[src/rtl/o3.sv]
// o3: samples the nibble {a,b,c,d} every clock, flags primes on y and
// flags a run of four consecutive counting values (mod 16) on z.
module o3 (
    input  logic a,
    input  logic b,
    input  logic c,
    input  logic d,
    output logic y,
    output logic z,
    input  logic clk,
    input  logic rst
);

    typedef enum logic [1:0] {
        IDLE = 2'd0,
        S1   = 2'd1,
        S2   = 2'd2,
        DET  = 2'd3
    } run_state_t;

    // Prime lookup over the 4-bit sample range.
    function automatic logic is_prime(input logic [3:0] val);
        logic res;
        case (val)
            4'd2, 4'd3, 4'd5, 4'd7, 4'd11, 4'd13: res = 1'b1;
            default:                              res = 1'b0;
        endcase
        return res;
    endfunction

    logic [3:0] v_s;
    logic       inc_s;

    run_state_t state_q, state_d;
    logic [3:0] prev_q, prev_d;
    logic       pvalid_q, pvalid_d;
    logic       y_q, y_d;
    logic       z_q, z_d;

    assign v_s   = {a, b, c, d};
    // Natural 4-bit wrap makes 15 -> 0 an increment.
    assign inc_s = pvalid_q && (v_s == (prev_q + 4'd1));

    // Next-state and next-output logic.
    always_comb begin
        state_d  = IDLE;
        prev_d   = v_s;
        pvalid_d = 1'b1;
        y_d      = is_prime(v_s);
        if (inc_s) begin
            case (state_q)
                IDLE:    state_d = S1;
                S1:      state_d = S2;
                S2:      state_d = DET;
                DET:     state_d = DET;
                default: state_d = IDLE;
            endcase
        end else begin
            state_d = IDLE;
        end
        z_d = (state_d == DET);
    end

    // State and output registers.
    always_ff @(posedge clk or posedge rst) begin
        if (rst) begin
            state_q  <= IDLE;
            prev_q   <= 4'd0;
            pvalid_q <= 1'b0;
            y_q      <= 1'b0;
            z_q      <= 1'b0;
        end else begin
            state_q  <= state_d;
            prev_q   <= prev_d;
            pvalid_q <= pvalid_d;
            y_q      <= y_d;
            z_q      <= z_d;
        end
    end

    assign y = y_q;
    assign z = z_q;

endmodule

[config.mk]
export PLATFORM = asap7
export DESIGN_NAME = o3
export DESIGN_NICKNAME = d
export VERILOG_FILES = /design/src/rtl/o3.sv
export SDC_FILE = /design/constraint.sdc
export NUM_CORES = 1
export LEC_CHECK = 0
export ABC_AREA = 1
export BUFFER_PORTS_ARGS = -buffer_cell BUFx2_ASAP7_75t_R
export CAP_MARGIN = 10
export CORE_AREA = 1 1 5.1 5.3
export CORNER = TC
export DETAILED_ROUTE_END_ITERATION = 10
export DIE_AREA = 0 0 6.1 6.3
export PLACE_DENSITY = 0.65
export SYNTH_ARGS = -nofsm -noshare
export SYNTH_HDL_FRONTEND = slang
export SYNTH_SLANG_ARGS = --single-unit
[constraint.sdc]
# times in ps, capacitances in fF
create_clock -name clk -period 240 [get_ports clk]
set_input_delay 12 -clock clk [delete_from_list [all_inputs] [get_ports clk]]
set_output_delay 12 -clock clk [all_outputs]
set_load 0.5 [all_outputs]
# Word level (Yosys, flattened, before mapping)

Cells that the tools add are included.

Bits in registers: 9
Word-level logic and storage cells: 24

Equality and inequality tests: 11
Reductions and logical operators: 4
$add $sub $neg: 1
Multiplexer cells: 3

Operators by type and width:

| kind                  | number |
|---|---|
| $eq A4 B2 Y1 const B  | 2 |
| $eq A4 B3 Y1 const B  | 2 |
| $eq A4 B4 Y1 const B  | 2 |
| $eq A2 B2 Y1 const B  | 3 |
| $pmux W2 S3           | 1 |
| $reduce_or A6 Y1      | 1 |
| $add A4 B1 Y4 const B | 1 |
| $eq A4 B4 Y1          | 1 |
| $eq A2 B1 Y1 const B  | 1 |
| $logic_not A2 Y1      | 1 |
| $mux W2               | 1 |
| $reduce_or A2 Y1      | 1 |
| $logic_and A1 B1 Y1   | 1 |
| $mux W1               | 1 |

# Depth between registers and ports, before layout

Gate-level depths: netlist of the first run.

Depth in word-level cells: 5
Mapped depth: 6

# Worst setup path before layout of the first run

No wires, ideal clock.

Path kind: reg2reg
From: register prev_q[1]
To: register z_q (netlist: z)
Library setup time: 25.8 ps
Cell stages (with the launch flop): 6
Data arrival time: 158.7 ps
Data required time: 214.2 ps
Slack: 55.4 ps
Path through: DFFASRHQNx1 XOR2x1 AND2x2 NOR2x2 NAND2x2 NOR3x1

Longest elaborated chain between the ends: 5

RTL lines:

| element                  | line | RTL |
|---|---|---|
| start: declaration       | 35   | `logic [3:0] prev_q, prev_d;` |
| start signal: assignment | 74   | `prev_q <= prev_d;` |
| $add A4 B1 Y4            | 42   | `assign inc_s = pvalid_q && (v_s == (prev_q + 4'd1));` |
| $eq A4 B4 Y1             | 42   |  |
| $logic_and A1 B1 Y1      | 42   |  |
| $mux W2                  | 50   | `if (inc_s) begin` |
| $eq A2 B2 Y1             | 61   | `z_d = (state_d == DET);` |
| net z_d                  | 38   | `logic z_q, z_d;` |
| end signal: assignment   | 77   | `z_q <= z_d;` |
| end: declaration         | 38   |  |

The timed path passes the listed nets, and every way through them passes these cells.

# Worst setup path after layout of the first run

Ends and elaborated chain as after synthesis.

==> flow_metrics.tcl, run 1 <==
set metrics [dict create \
    outcome "finished clean" \
    path_clk_slew_ps 17 \
    ant_nets 0 \
    busiest_layer "M3" \
    post-route-util_pct 55.8 \
    htreeDepth 1 \
    start_kind "flop" \
    synth_seq_area_share_pct 53.1 \
    timing.slew.headroom_pct 77.1 \
    synth_cell_type_count 14 \
    globalRoute.totalOverflow 0 \
    drt-initial-drc-count 0 \
    hold_path.class "in -> async" \
    port_buffers 7 \
    cts_sinks 9 \
    drt_wl_total_um 86 \
    vias_per_cell 4.19 \
    nets 76 \
    clkLatencyLatePin_ps 38 \
    cts_buffers 3 \
    yosys_warnings 1 \
    synth_cells 40 \
    max_freq_ghz 5.37 \
    critPathMaxFanout 3 \
    dieArea_um2 38.4 \
    clock_skew_ps 1.96 \
    diodes 0 \
    cts_tree "done" \
    vias 415 \
    critical_path_class "reg -> reg" \
    core_area_um2 16.4 \
    initial_core_util_pct 39.2 \
    drv_cap 0 \
    yosysMostFrequentCell "DFFASRHQNx1" \
    fp.dieH_um 6.30 \
    worst_setup_path_end_kind "flop" \
    grt_pass1_vias 435 \
    critPathSlowestCell "DFFASRHQNx1" \
    clock-root-buffer "BUFx2" \
    tightest_slew_ps 73.4 \
    drc 0 \
    powerDensity_nw_per_um2 9340 \
    drt-m2-wl_um 28 \
    rsz0062_at_grt "false" \
    grt_max_degree 10 \
    crit_family "flip-flops" \
    post_drt_wl_per_cell_um 0.869 \
    p_leak_nw 5.00 \
    synth-seq-cells 9 \
    min_period_ps 186 \
    hold_violations 0 \
    cp.arrival_ps 206 \
    avgSynthCellArea_um2 0.161 \
    wl_m4_um 7 \
    first_pass_iters 1 \
    fin_crit_sh_pct 77.6 \
    crit_chain "XOR2x1 > AND2x2 > NOR2x2 > NAND2x2 > NOR3x1" \
    synth_ff_type "DFFASRHQNx1" \
    hpwl_um 68 \
    synth_top_area_cell "DFFASRHQNx1" \
    io_pins 8 \
    finalSetupViolations 0 \
    rows 15 \
    gp_congestion 0.493 \
    ir_worst_vdd_uv 1810 \
    design_area_um2 9.16 \
    timing.critical_path.buf_inv 0 \
    syn-cell-area_um2 6.43 \
    grt_usage_pct 3.26 \
    die_w_um 6.10 \
    grt_pass1_wl_um 150 \
    synth.top_cells.by_count "DFFASRHQNx1 (9), INVx1 (8), NOR2x1 (4), AOI21x1 (3), NOR3x1 (3)" \
    synth_top_area_share_pct 53.1 \
    placed_area_um2 8.21 \
    async_reset_ff_share_pct 100 \
    cp_slowest_stage_delay_ps 70 \
    synth_area_leaders "DFFASRHQNx1 (53%), NOR3x1 (7.5%), AOI21x1 (5.4%)" \
    slew_violations 0 \
    final_layout_size_suffix_gt1_share_pct 37.7 \
    fin_setup_tns_ps 0 \
    area_growth_pct 42.4 \
    clk_path_buf_depth 2 \
    m3_usage_pct 6.59 \
    critPathRequiredTime_ps 260 \
    m2_usage_pct 4.79 \
    use_m4_pct 2.41 \
    m3_length_um 43 \
]
==> worst register-to-register path, stage by stage, from the launching register on <==
cell	delay, ps
DFFASRHQNx1	70
XOR2x1	33
AND2x2	26
NOR2x2	13
NAND2x2	14
NOR3x1	13
==> cell families after synthesis <==
| family | Yosys count | share of synthesized area [%] |
|---|---|---|
| other | 1 | 0.680 |
| AO/OA/AOI/OAI | 7 | 12.5 |
| XOR/XNOR | 2 | 5.44 |
| flip-flops | 9 | 53.1 |
| buffers and inverters | 8 | 5.44 |
| AND/OR/NAND/NOR | 13 | 22.9 |
==> metrics by stage <==
step | cells | power [mW] | hold slack, ps | setup WS [ps]
finish | 99 | 0.0855 | 2.56 | 53.7
global route | 99 | 0.0889 | 4.07 | 49.2
CTS | 99 | 0.0864 | 3.05 | 52.6
detailed placement | 86 | 0.0521 | 21.7 | 50.4
global placement | 86 | 0.0519 | 21.6 | 52.9
floorplan | 49 | 0.0484 | 1.62 | 55.4
==> cells in the final DEF (no fill, tap or decap), types with 3 or more instances in the layout <==
master,count
BUFx2,20
TIEHIx1,10
DFFASRHQNx1,9
INVx1,8
NOR2x1,4
AOI21x1,3
NOR3x1,3
==> worst paths after layout <==
kind,startpoint,end,slack [ps],cells after the start
worst max-delay path,prev_q[1],z,54,5
worst min-delay path,rst,y,3,3
worst max register to register,prev_q[1],z,54,5
worst min register to register,state_q[1],z,64,1
max in group asynchronous,rst,pvalid_q,218,3
min in group clk,a,prev_q[3],13,3
==> state kept, by name, summed over array words and instances, names as in the netlist <==
register	cells
state_q	2
pvalid_q	1
z	1
y	1
prev_q	4
==> power breakdown <==
part | leakage [nW] | switching, mW | internal [mW]
clock | 0.273 | 0.0151 | 0.0168
combinational | 3.23 | 0.0108 | 0.00783
sequential | 1.50 | 0.00131 | 0.0337
==> layer usage <==
metal | share of wire (%) | vias to the layer above
M5 | 5.8 | 0
M3 | 50 | 13
M2 | 33 | 229
M7 | 0 | -
M6 | 0 | 0
M4 | 8.1 | 8
M1 | - | 165
==> what timing repair did <==
| action | in CTS | in global routing |
|---|---|---|
| hold buffers | 9 | 0 |
| hold endpoints to repair | 13 | 0 |
| setup buffers | 0 | 0 |
| gates resized for setup | 0 | 0 |
==> final cells by class <==
cell class / instances / area [um^2]
clock buffer: 4 / 0.292
fill: 102 / 7.25
inverter: 8 / 0.350
multi-input combinational: 22 / 2.62
sequential: 9 / 3.41
tap: 30 / 0.875
tie: 10 / 0.437
timing repair buffer: 16 / 1.17
Power figures use the tool's default switching activity.
==> inputs of run 2 (changes only) <==
--- a/config.mk
+++ b/config.mk
@@ -12,7 +12,7 @@
 export CORNER = TC
 export DETAILED_ROUTE_END_ITERATION = 10
 export DIE_AREA = 0 0 6.1 6.3
-export PLACE_DENSITY = 0.65
+export PLACE_DENSITY = 0.68
 export SYNTH_ARGS = -nofsm -noshare
 export SYNTH_HDL_FRONTEND = slang
 export SYNTH_SLANG_ARGS = --single-unit
==> constraint.sdc (replaced) <==
# times in ps, capacitances in fF
create_clock -name clk -period 150 [get_ports clk]
set_input_delay 7.5 -clock clk [delete_from_list [all_inputs] [get_ports clk]]
set_output_delay 7.5 -clock clk [all_outputs]
set_load 0.5 [all_outputs]
==> run 2 against run 1 <==
Against the previous run: the run now ends with setup timing unresolved; total power increased by 63%; die area unchanged; critical path type unchanged; setup slack worse by 93 ps; first-iteration DRC count rose by 2; routed wire length increased by 2.3%; clock skew rose by 0.27 ps; final cell count up 3.0%; flip-flop and latch count unchanged; sequential power grew 60%.
==> flow_metrics.tcl, run 2 (same netlist as run 1, synthesis figures left out) <==
set metrics [dict create \
    grt_usage_pct 3.67 \
    tightest_slew_ps 74.7 \
    ir_worst_vdd_uv 2600 \
    clk_path_buf_depth 2 \
    vias 427 \
    largest_reg_flops 4 \
    critPathRequiredTime_ps 170 \
    final_layout_size_suffix_gt1_share_pct 40.3 \
    swShare_pct 31.8 \
    layout_commonest_cell "BUFx2" \
    cp_slowest_stage_delay_ps 70 \
    initial_core_util_pct 39.2 \
    path_clk_slew_ps 18 \
    hpwl_um 76.3 \
    postCtsSetupBuffers 0 \
    cts_sinks 9 \
    timing.critical_path.buf_inv 0 \
    n_fill_cell 105 \
    port_buffers 7 \
    power.clock.fraction_pct 36.9 \
    nets 79 \
    crit_family "flip-flops" \
    dieArea_um2 38.4 \
    violations "setup timing" \
    core_area_um2 16.4 \
    reg_top3 "prev_q: 4 flops, state_q: 2 flops" \
    fin_crit_sh_pct 126 \
    drv_cap 0 \
    grt_pass1_wl_um 171 \
    drt_wl_total_um 88 \
    fin_setup_tns_ps -115 \
    largest-register "prev_q" \
    globalRoute.totalOverflow 0 \
    ant_nets 0 \
    critical_path_class "reg -> reg" \
    io_pins 8 \
    p_total_mw 0.139 \
    post-place-ws_ps -40.0 \
    crit_chain "XOR2x1 > AND2x2 > NOR2x2 > NAND2x2 > NOR3x1" \
    finalSetupViolations 3 \
    setup_ws_ps -39.1 \
    drc 0 \
    p_leak_nw 5.33 \
    htreeDepth 1 \
    die_w_um 6.10 \
    outcome "finished with violations" \
    first_pass_iters 2 \
    clock-root-buffer "BUFx2" \
    start_kind "flop" \
    hold_violations 0 \
    fp.dieH_um 6.30 \
    power_frac_seq_pct 40.3 \
    grt_pass1_vias 442 \
    cts_resized 0 \
    p_switching_mw 0.0442 \
    critPathMaxFanout 3 \
    critPathSlowestCell "DFFASRHQNx1" \
    clock_skew_ps 2.23 \
    post_drt_wl_per_cell_um 0.863 \
    powerDensity_nw_per_um2 14800 \
    diodes 0 \
    drt-initial-drc-count 2 \
    power.share.combinational_pct 22.7 \
    max_freq_ghz 5.29 \
    cp.arrival_ps 209 \
    timing.slew.headroom_pct 76.6 \
    stdcell_count 102 \
    slew_violations 0 \
    worst_setup_path_end_kind "flop" \
    cts_buffers 3 \
    rows 15 \
    rsz0062_at_grt "true" \
    intPower_mw 0.0949 \
    placed_cells 89 \
    final_cell_mix "BUFx2 (20), TIEHIx1 (10), DFFASRHQNx1 (9)" \
    min_period_ps 189 \
    vias_per_cell 4.19 \
    clkLatencyLatePin_ps 39 \
    area_growth_pct 46.5 \
    gp_congestion 0.474 \
    cts_tree "done" \
    grt_max_degree 10 \
    hold_path.class "in -> reg" \
]
-- run 2: changes by cell type in the layout (fill, tap and decap cells not counted) --
cell	change
BUFx3	+3
-- run 2: per-stage QoR --
| step | hold slack, ps | area [um^2] | utilization [%] |
|---|---|---|---|
| finish | 8.26 | 9.42 | 57.4 |
| global route | 8.43 | 9.42 | 57.4 |
| floorplan | -2.88 | 6.82 | - |
| CTS | 8.10 | 9.42 | 57.4 |
| detailed placement | 17.3 | 8.47 | 51.6 |
| global placement | 17.1 | 8.47 | 51.6 |
-- run 2: path summary, 6_finish.rpt --
kind | startpoint | slack [ps] | cells after the start | to
worst min-delay path | d | 8 | 3 | prev_q[0]
worst min register to register | state_q[1] | 66 | 1 | z
worst max-delay path | prev_q[1] | -39 | 5 | z
max in group asynchronous | rst | 114 | 4 | prev_q[2]
worst max register to register | prev_q[1] | -39 | 5 | z
min in group asynchronous | rst | 16 | 4 | state_q[0]
-- run 2: final cells by class --
cell class | instances | area (um^2) | share of cell area [%]
Clock buffer | 4 | 0.292 | 3.10
Inverter | 8 | 0.350 | 3.72
Multi-Input combinational cell | 22 | 2.62 | 27.9
Sequential cell | 9 | 3.41 | 36.2
Tap cell | 30 | 0.875 | 9.29
Tie cell | 10 | 0.437 | 4.64
Timing Repair Buffer | 19 | 1.43 | 15.2
-- run 2: repair_timing --
item / 4_1_cts / 5_1_grt
setup endpoints to repair: 3 / 3
pin swaps: 0 / 1
hold buffers: 9 / 0
endpoints found under the hold margin: 13 / 0
cloned: 0 / 0
-- run 2: power groups by stage --
stage	Sequential, mW	Clock (mW)	Combinational, mW
6_report	0.0561	0.0514	0.0316
5_1_grt	0.0562	0.0540	0.0336
4_1_cts	0.0561	0.0516	0.0319
3_5_place_dp	0.0574	0	0.0280
3_3_place_gp	0.0572	0	0.0277
2_1_floorplan	0.0571	0	0.0203
-- run 2: per-layer routing --
metal | vias up | GRT usage, % | wire length (um)
M1 | 172 | - | -
M4 | 7 | 2.64 | 10
M2 | 225 | 5.75 | 25
M5 | 0 | 2.29 | 4
M7 | - | 0 | 0
M6 | 0 | 0 | 0
M3 | 23 | 7.40 | 47
-- run 2: worst min-delay path, cell delays in order --
cell	delay, ps
BUFx2	15
BUFx2	20
BUFx2	19
==> inputs of run 3 (changes only) <==
--- a/config.mk
+++ b/config.mk
@@ -12,7 +12,7 @@
 export CORNER = TC
 export DETAILED_ROUTE_END_ITERATION = 10
 export DIE_AREA = 0 0 6.1 6.3
-export PLACE_DENSITY = 0.68
+export PLACE_DENSITY = 0.71
 export SYNTH_ARGS = -nofsm -noshare
 export SYNTH_HDL_FRONTEND = slang
 export SYNTH_SLANG_ARGS = --single-unit
==> run 3 against run 2 <==
Against the previous run: the flow still finishes with violations (setup timing); clock skew is essentially flat; total power decreased by 0.43%; sequential share of layout area grew 0.28 points; utilization down 0.44 points; combinational power is 2% lower; design area is 0.77% lower; critical path type unchanged; critical endpoint unchanged; highest routed layer unchanged.
==> flow_metrics.tcl, run 3 (same netlist as run 1, synthesis figures left out) <==
set metrics [dict create \
    r2r_cells 5 \
    clock_skew_ps 2.23 \
    hpwl_um 68.6 \
    crit_family "flip-flops" \
    powerDensity_nw_per_um2 14800 \
    clkLatencyLatePin_ps 39 \
    diodes 0 \
    reg_top3 "prev_q: 4 flops, state_q: 2 flops" \
    start_kind "flop" \
    path_clk_slew_ps 18 \
    worst_setup_path_end_kind "flop" \
    worstSetupPathDepth 5 \
    clock-root-buffer "BUFx2" \
    critPathCapture "z" \
    grt_max_degree 10 \
    area_growth_pct 45.3 \
    crit_chain "XOR2x1 > AND2x2 > NOR2x2 > NAND2x2 > NOR3x1" \
    outcome "finished with violations" \
    cts_buffers 3 \
    clk_path_buf_depth 2 \
    design_area_um2 9.35 \
    ant_nets 0 \
    drv_cap 0 \
    grt_pass1_wl_um 151 \
    fp.dieH_um 6.30 \
    slew_violations 0 \
    violations "setup timing" \
    postCtsSetupBuffers 0 \
    final_layout_size_suffix_gt1_share_pct 39.4 \
    dieArea_um2 38.4 \
    io_pins 8 \
    initial_core_util_pct 39.2 \
    n_fill_cell 93 \
    drt_wl_total_um 86 \
    cts_tree "done" \
    grt_pass1_vias 355 \
    final_cell_mix "BUFx2 (19), TIEHIx1 (10), DFFASRHQNx1 (9)" \
    vias_per_cell 4.01 \
    p_leak_nw 5.26 \
    cts_sinks 9 \
    largest-register "prev_q" \
    critical_path_class "reg -> reg" \
    reg2reg_slack_ps -39 \
    critPathMaxFanout 3 \
    finalSetupViolations 3 \
    cts_resized 0 \
    first_pass_iters 2 \
    core_area_um2 16.4 \
    cp_slowest_stage_delay_ps 71 \
    fin_setup_tns_ps -111 \
    critPathRequiredTime_ps 170 \
    post_drt_wl_per_cell_um 0.851 \
    min_period_ps 189 \
    critPathSlowestCell "DFFASRHQNx1" \
    tightest_slew_ps 76.4 \
    htreeDepth 1 \
    rows 15 \
    cp.arrival_ps 209 \
    max_freq_ghz 5.30 \
    layout_commonest_cell "BUFx2" \
    drc 0 \
    startpoint "prev_q[1]" \
    stdcell_count 101 \
    largest_reg_flops 4 \
    nets 78 \
    placed_area_um2 8.47 \
    timing.critical_path.buf_inv 0 \
    ir_worst_vdd_uv 2940 \
    globalRoute.totalOverflow 0 \
    gp_congestion 0.488 \
    r2r-end "z" \
    port_buffers 7 \
    vias 405 \
    rsz0062_at_grt "true" \
    timing.rr.start "prev_q[1]" \
    fin_crit_sh_pct 126 \
    hold_slack_ps 6.29 \
    die_w_um 6.10 \
    timing.slew.headroom_pct 76.1 \
    placed_cells 89 \
    hold_path.class "in -> reg" \
    drt-initial-drc-count 7 \
    setup_ws_ps -38.5 \
    hold_violations 0 \
    p_total_mw 0.138 \
    grt_usage_pct 3.34 \
]
## run 3: timing repair
action / 4_1_cts / 5_1_grt
hold buffers: 8 / 0
endpoints found under the setup margin: 3 / 3
hold endpoints to repair: 13 / 0
## run 3: worst min path at each step
stage               startpoint        end  depth (start not counted)
detailed placement           d  prev_q[0]                          1
floorplan                    d  prev_q[0]                          0
global placement             d  prev_q[0]                          1
global route                 d  prev_q[0]                          3
finish                       a  prev_q[3]                          3
CTS                          a  prev_q[3]                          3
## run 3: power breakdown
part	internal, mW	total, mW	leakage [nW]	switching (mW)
sequential	0.0539	0.0561	1.50	0.00216
clock	0.0269	0.0514	0.273	0.0245
combinational	0.0137	0.0309	3.49	0.0173
total	0.0945	0.138	5.26	0.0439
## run 3: metal layers
layer	part of all wire, %	routed length, um	global-route usage [%]
M2	36	31	6.25
M3	49	42	5.70
M4	10	9	2.52
M5	3.5	3	2.29
M6	0	0	0
M7	0	0	0
## run 3: final cells by class
class | instances | area [um^2] | area share [%]
well taps | 30 | 0.875 | 9.36
tie cells | 10 | 0.437 | 4.68
inverters | 8 | 0.350 | 3.74
multi-input cells | 22 | 2.62 | 28.1
clock buffers | 4 | 0.292 | 3.12
flip-flops and latches | 9 | 3.41 | 36.5
repair buffers | 18 | 1.36 | 14.5
## run 3: tightest hold or removal path: cells and delay by family
kind                   cells  cell delay [ps]
buffers and inverters      3               52
## run 3: metrics by stage
step	utilization, %	setup WS (ps)
floorplan	-	-34.6
global placement	51.6	-36.8
global route	57.0	-42.3
detailed placement	51.6	-40.5
CTS	57.0	-38.4
finish	57.0	-38.5
